[src/rtl/p4_mux_sched_pkg.sv]
// Shared types and helpers for the header/payload pair-mux packet scheduler.
package p4_mux_sched_pkg;

  typedef enum logic {
    StIdle = 1'b0,
    StBusy = 1'b1
  } state_e;

  // A programmed weight of zero still earns one packet per round.
  function automatic int unsigned weight_clamp(input int unsigned w);
    return (w == 0) ? 1 : w;
  endfunction

endpackage

[src/rtl/p4_mux_sched_rr_select.sv]
// Round-robin pick: rotate requests by the pointer, take the lowest set bit,
// rotate the index back. Purely combinational.
module p4_mux_sched_rr_select #(
  parameter int unsigned S_COUNT    = 4,
  parameter int unsigned CL_S_COUNT = $clog2(S_COUNT)
) (
  input  logic [S_COUNT-1:0]    req_i,
  input  logic [CL_S_COUNT-1:0] ptr_i,
  output logic [S_COUNT-1:0]    grant_o,
  output logic [CL_S_COUNT-1:0] idx_o,
  output logic                  valid_o
);

  logic [S_COUNT-1:0]    rot;
  logic [CL_S_COUNT-1:0] k;
  logic [CL_S_COUNT:0]   sum;

  always_comb begin
    rot     = S_COUNT'({req_i, req_i} >> ptr_i);
    valid_o = |rot;
    k       = '0;
    for (int i = S_COUNT - 1; i >= 0; i--) begin
      if (rot[i]) k = CL_S_COUNT'(i);
    end
    sum = {1'b0, ptr_i} + {1'b0, k};
    if (sum >= (CL_S_COUNT + 1)'(S_COUNT)) sum = sum - (CL_S_COUNT + 1)'(S_COUNT);
    idx_o   = sum[CL_S_COUNT-1:0];
    grant_o = valid_o ? (S_COUNT'(1) << idx_o) : '0;
  end

endmodule

[src/rtl/p4_mux_sched.sv]
// Weighted round-robin packet scheduler: grants one source and holds it until
// both header and payload tlast of the packet have gone out, with a stall watchdog.
module p4_mux_sched
  import p4_mux_sched_pkg::*;
#(
  parameter int unsigned S_COUNT       = 4,
  parameter int unsigned CL_S_COUNT    = $clog2(S_COUNT),
  parameter int unsigned WEIGHT_WIDTH  = 4,
  parameter int unsigned TIMEOUT_WIDTH = 16
) (
  input  logic                            clk,
  input  logic                            rst,
  input  logic [S_COUNT-1:0]              req_i,
  input  logic [S_COUNT-1:0]              cfg_enable_i,
  input  logic [S_COUNT*WEIGHT_WIDTH-1:0] cfg_weight_i,
  input  logic [TIMEOUT_WIDTH-1:0]        cfg_timeout_i,
  input  logic                            hdr_beat_i,
  input  logic                            hdr_last_i,
  input  logic                            pld_beat_i,
  input  logic                            pld_last_i,
  output logic [S_COUNT-1:0]              grant_o,
  output logic [CL_S_COUNT-1:0]           grant_encoded_o,
  output logic                            grant_valid_o,
  output logic                            timeout_err_o
);

  state_e                  state_q;
  logic [S_COUNT-1:0]      grant_q;
  logic [CL_S_COUNT-1:0]   enc_q;
  logic                    valid_q;
  logic                    terr_q;
  logic [CL_S_COUNT-1:0]   ptr_q;
  logic [WEIGHT_WIDTH-1:0] credit_q [S_COUNT];
  logic                    hdr_done_q, pld_done_q;
  logic [TIMEOUT_WIDTH-1:0] wd_q;

  logic [S_COUNT-1:0]      elig_base, credit_nz, elig;
  logic                    reload;
  logic                    hdr_done_d, pld_done_d, complete, stall, wd_fire;
  logic [TIMEOUT_WIDTH-1:0] wd_d;
  logic [WEIGHT_WIDTH-1:0] dec_credit;
  logic [CL_S_COUNT-1:0]   next_ptr;
  logic [S_COUNT-1:0]      sel_grant;
  logic [CL_S_COUNT-1:0]   sel_idx;
  logic                    sel_valid;

  always_comb begin
    elig_base = req_i & cfg_enable_i;
    for (int i = 0; i < S_COUNT; i++) credit_nz[i] = (credit_q[i] != '0);
    // Everyone still asking has spent its credit: open a new round right away.
    reload = ((elig_base & credit_nz) == '0) && (elig_base != '0);
    elig   = reload ? elig_base : (elig_base & credit_nz);

    hdr_done_d = hdr_done_q | hdr_last_i;
    pld_done_d = pld_done_q | pld_last_i;
    complete   = hdr_done_d & pld_done_d;
    stall      = !(hdr_beat_i || pld_beat_i);
    wd_d       = stall ? wd_q + TIMEOUT_WIDTH'(1) : '0;
    wd_fire    = stall && (cfg_timeout_i != '0) && (wd_d == cfg_timeout_i);

    dec_credit = credit_q[enc_q] - WEIGHT_WIDTH'(1);
    next_ptr   = (enc_q == CL_S_COUNT'(S_COUNT - 1)) ? '0 : enc_q + CL_S_COUNT'(1);
  end

  p4_mux_sched_rr_select #(
    .S_COUNT    (S_COUNT),
    .CL_S_COUNT (CL_S_COUNT)
  ) u_rr_select (
    .req_i   (elig),
    .ptr_i   (ptr_q),
    .grant_o (sel_grant),
    .idx_o   (sel_idx),
    .valid_o (sel_valid)
  );

  always_ff @(posedge clk) begin
    if (rst) begin
      state_q    <= StIdle;
      grant_q    <= '0;
      enc_q      <= '0;
      valid_q    <= 1'b0;
      terr_q     <= 1'b0;
      ptr_q      <= '0;
      hdr_done_q <= 1'b0;
      pld_done_q <= 1'b0;
      wd_q       <= '0;
      for (int i = 0; i < S_COUNT; i++) credit_q[i] <= '0;
    end else begin
      terr_q <= 1'b0;
      case (state_q)
        StIdle: begin
          if (sel_valid) begin
            if (reload) begin
              for (int i = 0; i < S_COUNT; i++) begin
                credit_q[i] <= WEIGHT_WIDTH'(weight_clamp(
                    32'(cfg_weight_i[i*WEIGHT_WIDTH +: WEIGHT_WIDTH])));
              end
            end
            grant_q <= sel_grant;
            enc_q   <= sel_idx;
            valid_q <= 1'b1;
            wd_q    <= '0;
            state_q <= StBusy;
          end
        end
        StBusy: begin
          if (complete || wd_fire) begin
            // A watchdog release forfeits the rest of the source's round.
            credit_q[enc_q] <= complete ? dec_credit : '0;
            ptr_q      <= (complete && dec_credit != '0) ? enc_q : next_ptr;
            terr_q     <= !complete;
            grant_q    <= '0;
            valid_q    <= 1'b0;
            hdr_done_q <= 1'b0;
            pld_done_q <= 1'b0;
            wd_q       <= '0;
            state_q    <= StIdle;
          end else begin
            hdr_done_q <= hdr_done_d;
            pld_done_q <= pld_done_d;
            wd_q       <= wd_d;
          end
        end
        default: state_q <= StIdle;
      endcase
    end
  end

  assign grant_o         = grant_q;
  assign grant_encoded_o = enc_q;
  assign grant_valid_o   = valid_q;
  assign timeout_err_o   = terr_q;

endmodule

[config.mk]
export PLATFORM = ihp-sg13g2
export DESIGN_NAME = p4_mux_sched
export DESIGN_NICKNAME = d
export VERILOG_FILES = /design/src/rtl/p4_mux_sched_pkg.sv /design/src/rtl/p4_mux_sched_rr_select.sv /design/src/rtl/p4_mux_sched.sv
export SDC_FILE = /design/constraint.sdc
export NUM_CORES = 1
export LEC_CHECK = 0
export ABC_AREA = 1
export ABC_CLOCK_PERIOD_IN_PS = 4100
export BUFFER_PORTS_ARGS = -buffer_cell sg13g2_buf_2
export CORE_MARGIN = 24
export CORE_UTILIZATION = 25
export DETAILED_ROUTE_END_ITERATION = 8
export GPL_ROUTABILITY_DRIVEN = 0
export PLACE_DENSITY = 0.47
export REMOVE_ABC_BUFFERS = 1
export SYNTH_ARGS = -nofsm -noshare
export SYNTH_HDL_FRONTEND = slang
export SYNTH_HIERARCHICAL = 1
export SYNTH_SLANG_ARGS = --single-unit
[constraint.sdc]
create_clock -name clk -period 4.1 [get_ports clk]
set_input_delay 0.82 -clock clk [delete_from_list [all_inputs] [get_ports clk]]
set_output_delay 0.82 -clock clk [all_outputs]
set_load 0.01 [all_outputs]
[ihp-sg13g2_excerpts/config.mk]
# Some lines of ihp-sg13g2/config.mk
# The design's config.mk overrides what is set with ?=.
export DONT_USE_CELLS += \
sg13g2_lgcp_1 \
sg13g2_sighold \
sg13g2_slgcp_1 \
sg13g2_dfrbp_2
export IO_PLACER_V ?= Metal2
export IO_PLACER_H ?= Metal3
export CORE_MARGIN ?= 17.5
export PLACE_DENSITY ?= 0.65
export MIN_ROUTING_LAYER    ?= Metal2
export MAX_ROUTING_LAYER    ?= Metal5
[ihp-sg13g2_excerpts/tech.lef]
# Some lines of ihp-sg13g2/lef/sg13g2_tech.lef
LAYER Metal2
  TYPE ROUTING ;
  DIRECTION VERTICAL ;
  PITCH 0.48 ;
  WIDTH 0.20 ;
END Metal2
LAYER Metal3
  TYPE ROUTING ;
  DIRECTION HORIZONTAL ;
  PITCH 0.42 ;
  WIDTH 0.20 ;
END Metal3
LAYER Metal4
  TYPE ROUTING ;
  DIRECTION VERTICAL ;
  PITCH 0.48 ;
  WIDTH 0.20 ;
END Metal4
LAYER Metal5
  TYPE ROUTING ;
  DIRECTION HORIZONTAL ;
  PITCH 0.42 ;
  WIDTH 0.20 ;
END Metal5
# Some lines of ihp-sg13g2/lef/sg13g2_stdcell.lef
SITE CoreSite
  CLASS CORE ;
  SIZE 0.48 BY 3.78 ;
END CoreSite
[ihp-sg13g2_excerpts/setRC.tcl]
# Some lines of ihp-sg13g2/setRC.tcl
# kohm/um and pF/um, for estimates until the routed wires are extracted.
set_layer_rc -layer Metal2 -resistance 2.53519E-03 -capacitance 1.69121E-04
set_layer_rc -layer Metal3 -resistance 1.54329E-03 -capacitance 1.82832E-04
set_layer_rc -layer Metal4 -resistance 6.31424E-04 -capacitance 1.66454E-04
set_layer_rc -layer Metal5 -resistance 6.84051E-04 -capacitance 8.57431E-05
set_wire_rc -signal -resistance 2.07259E-03 -capacitance 1.73072E-04
set_wire_rc -clock -resistance 2.48603E-03 -capacitance 1.44812E-04
[ihp-sg13g2_excerpts/cells.lib]
/* Parts of the Liberty data used for synthesis and timing (excerpt, values as in the source).
   Cells: for some kinds of gate, the type with the most total area after synthesis (run 1). Some
   cells of the worst setup path after layout (run 1) are included. Some of that path's arcs have
   their delay table, in full. Further tables are examples, with their first few index points only.
   Everything else is left out. */
/* ihp-sg13g2/lib/sg13g2_stdcell_typ_1p20V_25C.lib */
library (sg13g2_stdcell_typ_1p20V_25C) {
  delay_model : table_lookup;
  capacitive_load_unit (1,pf);
  leakage_power_unit : "1pW";
  time_unit : "1ns";
  voltage_unit : "1V";
  nom_temperature : 25;
  nom_voltage : 1.2;
  operating_conditions (sg13g2_stdcell_typ_1p20V_25C) {
    process : 1;
    temperature : 25;
    voltage : 1.2;
  }
  lu_table_template (TIMING_DELAY_7x7ds1) {
    variable_1 : input_net_transition;
    variable_2 : total_output_net_capacitance;
  }
  power_lut_template (passive_POWER_7x1ds1) {
    variable_1 : input_transition_time;
  }
  cell (sg13g2_dfrbpq_1) {
    area : 48.9888;
    cell_leakage_power : 510.516;
    pin (Q) {
      direction : "output";
      function : "IQ";
    }
    pin (CLK) {
      direction : "input";
      capacitance : 0.00276968;
      internal_power () {
        rise_power (passive_POWER_7x1ds1) {
          index_1 ("0.0186, 0.0966, 0.174");
          values ( \
            "0.0110468, 0.0106605, 0.0106869" \
          );
        }
      }
    }
    pin (D) {
      direction : "input";
      capacitance : 0.00141962;
    }
    pin (RESET_B) {
      direction : "input";
      capacitance : 0.00508666;
    }
    ff (IQ,IQN) {
      clear : "RESET_B'";
      clocked_on : "CLK";
      next_state : "D";
    }
  }
  cell (sg13g2_nand2_1) {
    area : 7.2576;
    cell_leakage_power : 81.2456;
    pin (Y) {
      direction : "output";
      function : "!(A*B)";
    }
    pin (A) {
      direction : "input";
      capacitance : 0.00288593;
    }
    pin (B) {
      direction : "input";
      capacitance : 0.00297812;
    }
  }
  cell (sg13g2_nand3_1) {
    area : 9.072;
    pin (Y) {
      direction : "output";
      function : "!(A*B*C)";
      timing () {
        related_pin : "A";
        timing_sense : negative_unate;
        timing_type : combinational;
        cell_fall (TIMING_DELAY_7x7ds1) {
          index_1 ("0.0186, 0.0966, 0.174, 0.3294, 0.6408, 1.263, 2.5074");
          index_2 ("0.001, 0.0234, 0.039, 0.0648, 0.108, 0.18, 0.3");
          values ( \
            "0.0439296, 0.180243, 0.273306, 0.426913, 0.684112, 1.11264, 1.82685", \
            "0.0694206, 0.217081, 0.310674, 0.464647, 0.722055, 1.15111, 1.86538", \
            "0.0856332, 0.252329, 0.347774, 0.502035, 0.759518, 1.18809, 1.90242", \
            "0.108146, 0.311207, 0.416124, 0.575859, 0.834069, 1.2623, 1.97746", \
            "0.140848, 0.401689, 0.527262, 0.708536, 0.98259, 1.41476, 2.12781", \
            "0.187646, 0.531913, 0.692326, 0.915855, 1.23504, 1.70455, 2.43509", \
            "0.254861, 0.712685, 0.926169, 1.21319, 1.61689, 2.17871, 2.99382" \
          );
        }
      }
    }
    pin (A) {
      direction : "input";
      capacitance : 0.00287977;
    }
    pin (B) {
      direction : "input";
      capacitance : 0.00300949;
    }
    pin (C) {
      direction : "input";
      capacitance : 0.00297917;
    }
  }
  cell (sg13g2_nor2_1) {
    area : 7.2576;
    cell_leakage_power : 82.9235;
    pin (Y) {
      direction : "output";
      function : "!(A+B)";
      timing () {
        related_pin : "A";
        timing_sense : negative_unate;
        timing_type : combinational;
        cell_rise (TIMING_DELAY_7x7ds1) {
          index_1 ("0.0186, 0.0966, 0.174, 0.3294, 0.6408, 1.263, 2.5074");
          index_2 ("0.001, 0.0234, 0.039, 0.0648, 0.108, 0.18, 0.3");
          values ( \
            "0.0419479, 0.172917, 0.262696, 0.410879, 0.65908, 1.07259, 1.76256", \
            "0.0656106, 0.20404, 0.294121, 0.442904, 0.691418, 1.10509, 1.79543", \
            "0.078468, 0.231196, 0.322426, 0.471306, 0.720053, 1.13415, 1.82326", \
            "0.0942048, 0.278964, 0.376611, 0.528871, 0.778382, 1.19248, 1.88214", \
            "0.113173, 0.354733, 0.468592, 0.635964, 0.89528, 1.31255, 2.0027", \
            "0.138483, 0.462657, 0.607311, 0.806095, 1.09842, 1.54006, 2.23976", \
            "0.171975, 0.607649, 0.801928, 1.06065, 1.41535, 1.92632, 2.68189" \
          );
        }
      }
    }
    pin (A) {
      direction : "input";
      capacitance : 0.00304068;
    }
    pin (B) {
      direction : "input";
      capacitance : 0.00291906;
    }
  }
}
=== Yosys cells after proc, flatten, opt, wreduce, memory -nomap -nowiden ===
Memory sizes are Yosys's and may differ from the RTL's. A register that Yosys moved wholly into a read port is not among the register bits.
Cells that the tools add are included.

* Add/sub/neg operators: 5
* Multiply operators: 0
* Divide/modulo/power cells: 0
* Order comparisons: 1
* Eq/ne operators: 4
* Shift operators: 2
* Mux-type cells: 48
* Bitwise logic cells: 11
* Reductions and logical operators: 26

{| class="wikitable"
|+ Operators with widths
! cell !! number
|-
| 4-bit two-way mux || 13
|-
| 16-bit two-way mux || 3
|-
| 16-bit case mux with 2 select lines || 1
|-
| 4-bit nonzero test || 6
|-
| 4-bit zero test || 5
|-
| 2-bit two-way mux || 10
|-
| 1-bit two-way mux || 18
|-
| 16-bit by 1-bit adder with 16-bit output (second input constant) || 1
|-
| 16-bit equality test || 1
|-
| 16-bit nonzero test || 1
|-
| 4-bit bitwise AND || 2
|-
| 4-bit case mux with 2 select lines || 1
|-
| 4-bit OR reduction || 2
|-
| 8-bit by 2-bit >> shifter with 4-bit output || 1
|-
| 1-bit bitwise OR || 6
|-
| 2-bit AND reduction || 3
|-
| 1-bit logical AND || 4
|-
| 1-bit case mux with 2 select lines || 2
|-
| 1-bit by 2-bit << shifter with 4-bit output (first input constant) || 1
|-
| 4-bit by 1-bit subtractor with 4-bit output (second input constant) || 1
|-
| 2-bit by 2-bit adder with 3-bit output || 1
|-
| 3-bit >= comparator (second input constant) || 1
|-
| 3-bit OR reduction || 1
|-
| 2-bit by 1-bit adder with 2-bit output (second input constant) || 1
|-
| other kinds (8) || 11
|}

* Bits in registers: 29
* Latch bits: 0
* RAM bits: 16
* ROM bits: 0
* Input port bits: 46
* Output and inout bits: 8
* Logic and storage cells: 107
* Memories kept: 1

{| class="wikitable"
|+ Memory list
! memory !! words !! bits a word !! rd ports !! clocked after Yosys merged registers in !! wr ports !! RTL line !! RTL
|-
| credit_q || 4 || 4 || 5 || 1 || 4 || p4_mux_sched.sv:33 || <nowiki>logic [WEIGHT_WIDTH-1:0] credit_q [S_COUNT];</nowiki>
|}

=== Longest topological paths before layout ===
Gate-level depths: netlist (run 1).
An unclocked memory read counts as a cell.

* Depth after elaboration: 17
* Gate-level depth with buffers: 22
* Depth with buffers taken out: 22

=== Cells and area by module ===
The synthesis (run 1) kept the hierarchy.

{| class="wikitable"
|+ Modules (own cells, without submodules)
! module !! times used !! cells an instance !! area each (um2) !! sequential area each (um2)
|-
| p4_mux_sched || 1 || 438 || 5,633.4 || 2,302.5
|-
| p4_mux_sched_rr_select || 1 || 60 || 549.8 || 0.0
|}

=== Worst setup path after synthesis (run 1) ===
OpenSTA, ideal clock, no wires.

* Kind: input to register
* Start point: input port cfg_enable_i[2]
* End point: memory credit_q[0][0]
* Library setup time: 0.118 ns
* Data arrival time: 2.412 ns
* Required time: 3.982 ns
* Setup slack: 1.570 ns
* Cell stages on the path: 17
* Path buffers: 1
* Cell sequence: nand2_1 or2_1 nand3_1 inv_1 nand2_1 a21oi_1 nand2_1 nand3_1 nand2_1 nand2_1 nand2b_1 nand2_1 a21oi_1 a21oi_1 buf_1 nand3_1 nand2_2

{| class="wikitable"
|+ RTL lines
! element !! RTL line !! RTL
|-
| start: declaration || p4_mux_sched.sv:14 || <nowiki>input logic [S_COUNT-1:0] cfg_enable_i,</nowiki>
|-
| end: declaration || p4_mux_sched.sv:33 ||
|}

=== The excerpt's cells in the synthesized netlist (run 1) ===
{| class="wikitable"
|+ Cells by type
! cell type !! number !! area of all instances (um2)
|-
| dfrbpq_1 || 47 || 2,302.5
|-
| nand2_1 || 92 || 667.7
|-
| nand3_1 || 55 || 499.0
|-
| nor2_1 || 60 || 435.5
|-
| types not in the excerpt (26) || 244 || 2,278.6
|-
| total || 498 || 6,183.2
|}

=== Worst setup path after layout (run 1), arc by arc ===
Extracted parasitics: loads include the wires, and delays are computed at the effective capacitance, not at the whole load.

* Kind: input to register
* Input arrival: 0.8200 ns

{| class="wikitable"
|+ Arc by arc
! cell type !! arc !! edges !! wire delay to the input (ns) !! slew at the input (ns) !! fanout !! load capacitance (pF) !! arc delay (ns) !! output arrival (ns)
|-
| buf_2 || A to X || fall to fall || 0.0001 || 0.0001 || 1 || 0.0038 || 0.0562 || 0.8763
|-
| nor2_1 || A to Y || fall to rise || 0.0000 || 0.0190 || 8 || 0.0398 || 0.2667 || 1.1430
|-
| inv_1 || A to Y || rise to fall || 0.0013 || 0.3358 || 6 || 0.0296 || 0.2273 || 1.3717
|-
| a21oi_1 || B1 to Y || fall to rise || 0.0001 || 0.1621 || 1 || 0.0046 || 0.1106 || 1.4824
|-
| o21ai_1 || B1 to Y || rise to fall || 0.0000 || 0.0860 || 2 || 0.0106 || 0.0958 || 1.5782
|-
| xnor2_1 || B to Y || fall to fall || 0.0001 || 0.0851 || 1 || 0.0033 || 0.1088 || 1.6871
|-
| nor2_1 || A to Y || fall to rise || 0.0000 || 0.0434 || 1 || 0.0041 || 0.0680 || 1.7551
|-
| nand2_1 || A to Y || rise to fall || 0.0000 || 0.0544 || 1 || 0.0037 || 0.0530 || 1.8082
|-
| nor2_1 || B to Y || fall to rise || 0.0000 || 0.0390 || 1 || 0.0042 || 0.0605 || 1.8687
|-
| nand2_1 || A to Y || rise to fall || 0.0000 || 0.0547 || 1 || 0.0038 || 0.0535 || 1.9222
|-
| nor2_1 || B to Y || fall to rise || 0.0000 || 0.0403 || 1 || 0.0051 || 0.0665 || 1.9888
|-
| nand3_1 || C to Y || rise to fall || 0.0000 || 0.0618 || 1 || 0.0069 || 0.1078 || 2.0966
|-
| nor3_2 || C to Y || fall to rise || 0.0001 || 0.0827 || 1 || 0.0048 || 0.0828 || 2.1796
|-
| nand3_1 || A to Y || rise to fall || 0.0000 || 0.0752 || 3 || 0.0208 || 0.1901 || 2.3697
|-
| nand2_1 || A to Y || fall to rise || 0.0006 || 0.1929 || 1 || 0.0035 || 0.0686 || 2.4389
|-
| nand4_1 || A to Y || rise to fall || 0.0000 || 0.0552 || 8 || 0.0348 || 0.3406 || 2.7795
|-
| nor3_1 || C to Y || fall to rise || 0.0008 || 0.4004 || 1 || 0.0074 || 0.2048 || 2.9851
|-
| nor2_1 || B to Y || rise to fall || 0.0001 || 0.1780 || 1 || 0.0038 || 0.0675 || 3.0527
|-
| nand2_1 || A to Y || fall to rise || 0.0000 || 0.0466 || 1 || 0.0022 || 0.0343 || 3.0870
|}

* Data arrival time: 3.0870 ns
* Required time: 4.1595 ns
* Setup slack: 1.0725 ns

==> results_dict.tcl, run 1 <==
set metrics [dict create \
    run_status "finished, final reports clean" \
    num-fill-cells 1656 \
    cts-hold-fix-buffers 0 \
    setup-violations-final 0 \
    switching_power_mw 0.5337 \
    grt_start_max_net_pins 9 \
    max_slew_margin_pct 84.03 \
    worstHoldPathType "reg2reg" \
    report.final.hold_viol_count 0 \
    tritoncts_num_sinks 47 \
    setup.worst_path.class "in2reg" \
    seq_area_frac_synth_pct 37.24 \
    port_buffers 53 \
    detail_route.drc_violations 0 \
    track_usage_pct 4.387 \
    count_of_yosys_warnings_during_synthesis 4 \
    synth-seq-cells 47 \
    routed-via-count 3335 \
    unrepaired_setup_endpoints_after_global_routing "no" \
    register_area_sq_um 2302 \
    cellInternalPower_mw 1.111 \
    worst_ep_arrival_time_ns 3.09 \
    irDropWorstVdd_mv 8.297 \
    timing.final.crit_share_pct 73.84 \
    ioPinCount 54 \
    number_of_antenna_violations_at_the_first_check_in_global_routing 0 \
    switching_share_pct 32.43 \
    post_cts.repair.setup_buffers 0 \
    average_cell_area_after_synthesis_sq_um 12.42 \
    cap_violations 0 \
    final.setup.tns_ns 0 \
    tapCellCount 0 \
    cts.htree.levels 3 \
    most-common-layout-cells "sg13g2_nand2_1 (92), sg13g2_nor2_1 (60), sg13g2_inv_1 (55), sg13g2_nand3_1 (55), sg13g2_buf_2 (53)" \
    drtAntennaViolNets 0 \
    clockRootBuffer "sg13g2_buf_8" \
    min_hold_slack_ns 0.2924 \
    path_cells "buf_2 > nor2_1 > inv_1 > a21oi_1 > o21ai_1 > xnor2_1 > nor2_1 > nand2_1 > nor2_1 > nand2_1 > nor2_1 > nand3_1 > nor3_2 > nand3_1 > nand2_1 > nand4_1 > nor3_1 > nor2_1 > nand2_1" \
    leakage_nw 1045 \
    rows 40 \
    routedWlPerCell_microns 22.21 \
    clkLatencyLatePin_ns 0.18 \
    critical-path-max-stage-delay_ns 0.34 \
    drt_iter0_markers 124 \
    pwr-share-clk_pct 17.0 \
    fp.dieArea_sq_um 42140 \
    multiInputGateArea_sq_um 3456 \
    cell_type_of_the_slowest_stage_on_the_worst_timing_path "sg13g2_nand4_1" \
    cts-buffers-inserted 9 \
    tritoncts "built" \
    fin_util_pct 30.48 \
    critical_path.startpoint_type "input port" \
    power.combinational.fraction_pct 33.6 \
    path_buf_inv 2 \
    n_diodes 0 \
    detail_routed_via_count_per_cell 5.458 \
    critical-path-top-cell-by-count "sg13g2_nor2_1" \
    resized_gates_after_cts 0 \
    synth_cell_type_count 30 \
    drv_slew 0 \
    area.growth.synth_to_final_pct 16.99 \
    p_seq_share_pct 49.4 \
    start_util_pct 26.06 \
    die_height_microns 205.3 \
    postRouteWirelength_microns 13570 \
    fanout_violations 0 \
    pwr_density_nw_per_um2 227.5 \
    worst_skew_ns 0.003131 \
    path_clk_slew_ns 0.03 \
    drive_above_1_share_pct 17.51 \
    tightestPinTransition_ns 0.4004 \
    crit_family "simple AND/OR/NAND/NOR gates" \
    layout_commonest_cell "sg13g2_nand2_1" \
    global_route.overflow_total 0 \
    synth_area_sq_um 6183 \
    achievable-frequency_mhz 330.3 \
    design.final.nets 658 \
    grt_pass1_vias 3466 \
    chipWidth_microns 205.3 \
    detail_route.first_pass.iterations 6 \
    detailed_place_hpwl_microns 11310 \
    core_area_sq_um 23730 \
    critPathCaptureType "register" \
    global_route_wire_length_before_repair_microns 21350 \
    worst_endpoint_required_time_ns 4.16 \
    post-route-min-period_ns 3.028 \
    worst-path-max-fanout 8 \
    synth_cells 498 \
    longest_clk_path_bufs 2 \
]
-- final cells by class --
| type | count | area share [%] |
|---|---|---|
| timing repair buffer | 68 | 8.151 |
| sequential | 47 | 31.83 |
| multi-input combinational | 382 | 47.78 |
| tie | 47 | 4.715 |
| clock buffer | 9 | 2.935 |
| clock inverter | 1 | 0.07524 |
| inverter | 57 | 4.515 |
-- worst register-to-register path, stage by stage, from the launching register on --
cell and delay, ns:
sg13g2_dfrbpq_1 0.20, sg13g2_nor4_1 0.34, sg13g2_or2_1 0.15, sg13g2_nand3_1 0.11, sg13g2_inv_1 0.05, sg13g2_nand2_1 0.11, sg13g2_a21oi_1 0.15, sg13g2_nand2_1 0.10
sg13g2_nand3_1 0.07, sg13g2_nand2_1 0.08, sg13g2_nand2_1 0.09, sg13g2_nand2b_1 0.14, sg13g2_nand2_1 0.20, sg13g2_a21oi_1 0.14, sg13g2_nand3_1 0.22, sg13g2_buf_1 0.17
sg13g2_buf_1 0.13, sg13g2_a21oi_1 0.08, sg13g2_nor2_1 0.05, sg13g2_nand2_1 0.03
-- power groups by stage --
| stage | Clock [mW] | Combinational [mW] | Sequential, mW |
|---|---|---|---|
| 6_report | 0.280 | 0.553 | 0.813 |
| 5_1_grt | 0.306 | 0.631 | 0.825 |
| 4_1_cts | 0.290 | 0.559 | 0.816 |
| 3_5_place_dp | 0 | 0.556 | 0.822 |
| 3_3_place_gp | 0 | 0.554 | 0.823 |
| 2_1_floorplan | 0 | 0.372 | 0.811 |
-- registers in the layout, summed over array words and instances (netlist names), named ones only --
name and cells:
hdr_done_q 1, grant_o 4, credit_q 16, grant_encoded_o 2, timeout_err_o 1, grant_valid_o 1
ptr_q 2, pld_done_q 1, state_q 1, wd_q 16
-- worst paths after layout --
kind / start / end / slack, ns / cells past startpoint
setup / recovery: hdr_beat_i / credit_q[3][2] / 1.07 / 19
hold / removal: pld_done_q / pld_done_q / 0.29 / 2
setup reg to reg: credit_q[2][2] / credit_q[3][0] / 1.37 / 19
hold reg to reg: pld_done_q / pld_done_q / 0.29 / 2
-- metal layers --
| metal | track usage (%) | vias up | routed length [microns] | part of all wire (%) |
|---|---|---|---|---|
| Metal2 | 10.15 | 1459 | 6917 | 51 |
| Metal5 | 0 | - | 0 | 0 |
| Metal1 | - | 1835 | - | - |
| Metal3 | 7.640 | 41 | 6481 | 48 |
| Metal4 | 0 | 0 | 170 | 1.3 |
-- kinds of logic after synthesis --
| family | Yosys count | share of synthesized area (%) |
|---|---|---|
| buffers and inverters | 68 | 6.749 |
| AOI/OAI and AO/OA | 64 | 10.09 |
| xor gates and xnor gates | 15 | 3.521 |
| and+or+nand+nor | 303 | 42.28 |
| DFF | 47 | 37.24 |
| other | 1 | 0.1174 |
-- Yosys cell counts, drive strengths merged --
| cell | count | area [sq um] |
|---|---|---|
| nand2b | 23 | 214.1 |
| xor2 | 2 | 29.03 |
| a22oi | 7 | 75.94 |
| or2 | 1 | 9.072 |
| dfrbpq | 47 | 2302 |
| a21o | 7 | 88.91 |
| nor4 | 5 | 54.43 |
| buf | 11 | 90.72 |
| o21ai | 12 | 108.9 |
| a21oi | 38 | 350.2 |
| nand4 | 6 | 65.32 |
| nor3 | 19 | 215.9 |
| nand2 | 123 | 1005 |
| nor2 | 63 | 468.1 |
| nand3b | 3 | 38.10 |
| nor2b | 4 | 36.29 |
| inv | 57 | 326.6 |
| xnor2 | 13 | 188.7 |
| and2 | 1 | 9.072 |
| nand3 | 55 | 499.0 |
| tiehi | 1 | 7.258 |
-- metrics by stage --
stage	worst slack (ns)	total power [mW]	std cells	instance area [sq um]
floorplan	1.350	1.183	533	6427
global placement	0.8767	1.377	601	7016
detailed placement	0.8666	1.378	601	7016
CTS	1.044	1.665	611	7234
global route	0.7639	1.762	611	7234
finish	1.072	1.646	611	7234
Power figures use the tool's default switching activity.
==> run 2, diff against run 1 <==
--- a/config.mk
+++ b/config.mk
@@ -6,7 +6,7 @@
 export NUM_CORES = 1
 export LEC_CHECK = 0
 export ABC_AREA = 1
-export ABC_CLOCK_PERIOD_IN_PS = 4100
+export ABC_CLOCK_PERIOD_IN_PS = 3100
 export BUFFER_PORTS_ARGS = -buffer_cell sg13g2_buf_2
 export CORE_MARGIN = 24
 export CORE_UTILIZATION = 25
==> constraint.sdc (replaced) <==
create_clock -name clk -period 3.1 [get_ports clk]
set_input_delay 0.62 -clock clk [delete_from_list [all_inputs] [get_ports clk]]
set_output_delay 0.62 -clock clk [all_outputs]
set_load 0.01 [all_outputs]
==> results_dict.tcl, run 2 (synthesis results as in run 1) <==
set metrics [dict create \
    detail_route.first_pass.iterations 4 \
    global_route.overflow_total 0 \
    drt_iter0_markers 158 \
    clkLatencyLatePin_ns 0.18 \
    cts-hold-fix-buffers 0 \
    resized_gates_after_cts 0 \
    run_status "finished, final reports clean" \
    tapCellCount 0 \
    detail_route.drc_violations 0 \
    chipWidth_microns 205.3 \
    port_buffers 53 \
    core_area_sq_um 23730 \
    most-common-layout-cells "sg13g2_nand2_1 (92), sg13g2_nor2_1 (60), sg13g2_inv_1 (55), sg13g2_nand3_1 (55), sg13g2_buf_2 (53)" \
    post-route-min-period_ns 2.689 \
    fanout_violations 0 \
    tritoncts "built" \
    total_power_mw 2.187 \
    worst_endpoint_required_time_ns 3.16 \
    track_usage_pct 4.530 \
    min_hold_slack_ns 0.2904 \
    report.final.hold_viol_count 0 \
    worst_ep_arrival_time_ns 2.75 \
    setup-violations-final 0 \
    drive_above_1_share_pct 17.43 \
    worst-path-max-fanout 8 \
    wl_metal2_microns 6956 \
    post_cts.repair.setup_buffers 0 \
    die_height_microns 205.3 \
    worstHoldPathType "reg2reg" \
    cap_violations 0 \
    path_clk_slew_ns 0.03 \
    grt_start_max_net_pins 9 \
    irDropWorstVdd_mv 3.593 \
    max_slew_margin_pct 85.09 \
    detail_routed_via_count_per_cell 5.412 \
    design.final.nets 661 \
    fp.dieArea_sq_um 42140 \
    achievable-frequency_mhz 371.9 \
    detailed_place_hpwl_microns 11620 \
    drtAntennaViolNets 0 \
    ioPinCount 54 \
    dpl-instance-area_sq_um 7038 \
    grt_pass1_vias 3484 \
    unrepaired_setup_endpoints_after_global_routing "no" \
    setup.worst_path.class "reg2reg" \
    leakage_nw 1041 \
    tightestPinTransition_ns 0.3738 \
    rows 40 \
    timing.final.crit_share_pct 86.75 \
    pwr_density_nw_per_um2 301.4 \
    final.setup.tns_ns 0 \
    global_route_wire_length_before_repair_microns 21800 \
    metal3RoutedLength_microns 6774 \
    critical_path.startpoint_type "register" \
    layout_commonest_cell "sg13g2_nand2_1" \
    n_diodes 0 \
    postRouteWirelength_microns 13900 \
    number_of_antenna_violations_at_the_first_check_in_global_routing 0 \
    routedWlPerCell_microns 22.64 \
    clockRootBuffer "sg13g2_buf_8" \
    cts-buffers-inserted 9 \
    route.metal4.wl_microns 168 \
    critPathCaptureType "register" \
    longest_clk_path_bufs 2 \
    area.growth.synth_to_final_pct 17.34 \
    start_util_pct 26.06 \
    tritoncts_num_sinks 47 \
    drv_slew 0 \
    cts.htree.levels 3 \
    final_cell_area_sq_um 7256 \
    worst_skew_ns 0.004278 \
    routed-via-count 3323 \
]
[run 2: cell count changes in the layout (fill, tap and decap cells not counted)]
cell          delta
sg13g2_buf_1     +3
[run 2: worst max-delay path, cell delays in order, from the launching register on]
cell	delay, ns
sg13g2_dfrbpq_1	0.27
sg13g2_nand2_2	0.09
sg13g2_nor3_2	0.15
sg13g2_nand4_1	0.24
sg13g2_nor3_2	0.17
sg13g2_nand4_1	0.28
sg13g2_nor3_2	0.21
sg13g2_nor2_1	0.07
sg13g2_nand3_1	0.04
sg13g2_nand2_1	0.07
sg13g2_nor3_2	0.11
sg13g2_nand3_1	0.19
sg13g2_a21oi_2	0.18
sg13g2_inv_2	0.07
sg13g2_nor2_2	0.11
sg13g2_nand2_2	0.15
sg13g2_nor2_1	0.09
sg13g2_nor2b_1	0.05
sg13g2_nand2_2	0.03
[run 2: layout make-up]
class                      count  area (sq um)
timing repair buffer          71         611.5
multi-input combinational    382          3456
clock inverter                 1         5.443
tie                           47         341.1
inverter                      57         326.6
clock buffer                   9         212.3
sequential                    47          2302
fill                        1675         16480
[run 2: where the power goes]
part,total (mW),internal (mW),switching (mW)
combinational,0.739,0.260,0.480
clock,0.370,0.214,0.155
sequential,1.08,0.999,0.0789
total,2.19,1.47,0.713
[run 2: worst paths after layout]
| check | slack, ns | endpoint | cells past startpoint | from |
|---|---|---|---|---|
| setup / recovery | 0.41 | credit_q[0][3] | 18 | wd_q[0] |
| hold / removal | 0.29 | hdr_done_q | 2 | hdr_done_q |
| setup reg to reg | 0.41 | credit_q[0][3] | 18 | wd_q[0] |
| hold reg to reg | 0.29 | hdr_done_q | 2 | hdr_done_q |
[run 2: metrics by stage]
stage	utilization, %	std cells	setup WS, ns
finish	30.57	614	0.4108
global route	30.57	614	0.09101
CTS	30.57	614	0.3996
detailed placement	29.66	604	0.2882
global placement	29.66	604	0.3038
floorplan	-	533	0.5503
[run 2: routing by layer]
metal   GRT usage, %  vias up  part of all wire [%]
Metal1             -     1842                     -
Metal4             0        0                   1.2
Metal5             0        -                     0
Metal3         8.082       32                    49
Metal2         10.23     1449                    50
==> run 3, diff against run 2 <==
--- a/config.mk
+++ b/config.mk
@@ -7,12 +7,12 @@
 export LEC_CHECK = 0
 export ABC_AREA = 1
 export ABC_CLOCK_PERIOD_IN_PS = 3100
-export BUFFER_PORTS_ARGS = -buffer_cell sg13g2_buf_2
+export BUFFER_PORTS_ARGS = -buffer_cell sg13g2_buf_1
 export CORE_MARGIN = 24
 export CORE_UTILIZATION = 25
 export DETAILED_ROUTE_END_ITERATION = 8
 export GPL_ROUTABILITY_DRIVEN = 0
-export PLACE_DENSITY = 0.47
+export PLACE_DENSITY_LB_ADDON = 0.12
 export REMOVE_ABC_BUFFERS = 1
 export SYNTH_ARGS = -nofsm -noshare
 export SYNTH_HDL_FRONTEND = slang
==> results_dict.tcl, run 3 (synthesis results as in run 1) <==
set metrics [dict create \
    run_status "finished, final reports clean" \
    grt_pass1_vias 3551 \
    detailed_place_hpwl_microns 11660 \
    cap_violations 0 \
    rrSetupSlack_ns 0.45 \
    worst_r2r_endpoint "credit_q[0][1]" \
    track_usage_pct 4.636 \
    cell_type_of_the_slowest_stage_on_the_worst_timing_path "sg13g2_nand4_1" \
    drive_above_1_share_pct 8.972 \
    setup-violations-final 0 \
    path_clk_slew_ns 0.03 \
    setup.worst_path.class "reg2reg" \
    max_slew_margin_pct 86.84 \
    detail_route.drc_violations 0 \
    drv_slew 0 \
    worst_skew_ns 0.004975 \
    clockRootBuffer "sg13g2_buf_8" \
    fin_util_pct 30.15 \
    tightestPinTransition_ns 0.3300 \
    tapCellCount 0 \
    ioPinCount 54 \
    detail_routed_via_count_per_cell 5.395 \
    routedWlPerCell_microns 22.91 \
    worst_endpoint_required_time_ns 3.16 \
    rows 40 \
    irDropWorstVdd_mv 3.268 \
    chipWidth_microns 205.3 \
    ff2ff_path_depth 18 \
    most-common-layout-cells "sg13g2_nand2_1 (92), sg13g2_buf_1 (69), sg13g2_nor2_1 (60)" \
    final_cell_area_sq_um 7154 \
    leakage_nw 1047 \
    drtAntennaViolNets 0 \
    post-place-ws_ns 0.3231 \
    timing.final.crit_share_pct 85.52 \
    post-route-min-period_ns 2.651 \
    grt_start_max_net_pins 9 \
    routed-via-count 3307 \
    report.final.hold_viol_count 0 \
    cts-hold-fix-buffers 0 \
    number_of_antenna_violations_at_the_first_check_in_global_routing 0 \
    postRouteWirelength_microns 14040 \
    worstHoldPathType "reg2reg" \
    tritoncts_num_sinks 47 \
    layout_commonest_cell "sg13g2_nand2_1" \
    pwr_density_nw_per_um2 303.4 \
    num-fill-cells 1676 \
    switching_power_mw 0.7093 \
    pnr_worst_setup_slack_ns 0.4489 \
    global_route.overflow_total 0 \
    min-delay-start "pld_done_q" \
    die_height_microns 205.3 \
    fanout_violations 0 \
    drt_iter0_markers 145 \
    core_area_sq_um 23730 \
    fp.dieArea_sq_um 42140 \
    critical-path-max-stage-delay_ns 0.27 \
    path_buf_inv 1 \
    critical_path.startpoint_type "register" \
    dpl-instance-area_sq_um 6936 \
    pwr-share-clk_pct 17.3 \
    power.combinational.fraction_pct 33.3 \
    p_seq_share_pct 49.4 \
    resized_gates_after_cts 0 \
    design.final.nets 660 \
    achievable-frequency_mhz 377.2 \
    crit_family "simple AND/OR/NAND/NOR gates" \
    global_route_wire_length_before_repair_microns 22360 \
    crit-reg2reg-launch "wd_q[0]" \
    port_buffers 53 \
    worst_hold_stages 2 \
    n_diodes 0 \
    worst_ep_arrival_time_ns 2.71 \
    final.setup.tns_ns 0 \
    detail_route.first_pass.iterations 4 \
    unrepaired_setup_endpoints_after_global_routing "no" \
    min_hold_slack_ns 0.2885 \
    path_cells "nand2_2 > nor3_2 > nand4_1 > nor3_2 > nand4_1 > nor3_2 > nand3_1 > nand2_1 > nand3_1 > nand2_1 > nand3_1 > a21oi_2 > inv_2 > nor2_2 > nand2_2 > nor2_1 > nor2b_1 > nand2_2" \
    cts.htree.levels 3 \
    tritoncts "built" \
    longest_clk_path_bufs 2 \
    worst-path-max-fanout 8 \
    cts-buffers-inserted 9 \
    post_cts.repair.setup_buffers 0 \
    min_delay_worst_endpoint "pld_done_q" \
    start_util_pct 26.06 \
    clkLatencyLatePin_ns 0.18 \
    critPathCaptureType "register" \
    switching_share_pct 32.67 \
    area.growth.synth_to_final_pct 15.70 \
    cellInternalPower_mw 1.460 \
]
## run 3: changes by cell type in the layout (fill, tap and decap cells not counted), sizes merged
| cell | delta |
|---|---|
| buf | -1 |
## run 3: worst max path at each step
stage | from | endpoint | slack, ns | cells past startpoint
CTS | wd_q[0] | credit_q[0][1] | 0.42 | 18
global placement | hdr_beat_i | credit_q[0][3] | 0.31 | 21
global route | wd_q[0] | credit_q[0][2] | 0.15 | 18
floorplan | hdr_beat_i | credit_q[1][0] | 0.55 | 18
finish | wd_q[0] | credit_q[0][1] | 0.45 | 18
detailed placement | hdr_beat_i | credit_q[0][1] | 0.32 | 21
## run 3: power groups by stage
stage / clock network (mW) / registers [mW] / logic, mW
finish: 0.375 / 1.07 / 0.723
global route: 0.413 / 1.09 / 0.830
CTS: 0.391 / 1.08 / 0.739
detailed placement: 0 / 1.09 / 0.734
global placement: 0 / 1.09 / 0.734
floorplan: 0 / 1.07 / 0.492
## run 3: metal layers
metal,routed length [microns],part of all wire [%],GRT usage (%)
Metal5,0,0,0
Metal4,52,0.37,0
Metal3,6951,49,8.131
Metal2,7041,50,10.65
## run 3: area by class of cell
| cell class | count | area (sq um) | area share, % |
|---|---|---|---|
| Multi-Input combinational cell | 382 | 3456 | 48.31 |
| Sequential cell | 47 | 2302 | 32.18 |
| Timing Repair Buffer | 70 | 509.8 | 7.127 |
| Tie cell | 47 | 341.1 | 4.768 |
| Inverter | 57 | 326.6 | 4.565 |
| Clock buffer | 9 | 212.3 | 2.967 |
| Clock inverter | 1 | 5.443 | 0.07608 |
## run 3: metrics by stage
| stage | total power [mW] | cells |
|---|---|---|
| finish | 2.171 | 613 |
| global route | 2.332 | 613 |
| CTS | 2.207 | 613 |
| detailed placement | 1.819 | 603 |
| global placement | 1.820 | 603 |
| floorplan | 1.565 | 533 |
## run 3: worst reg2reg max path: cells and delay by family (launching register included)
family	cells	stage delay [ns]
compound gates	1	0.16
buf+inv	1	0.07
flops	1	0.25
simple gates	16	2.04
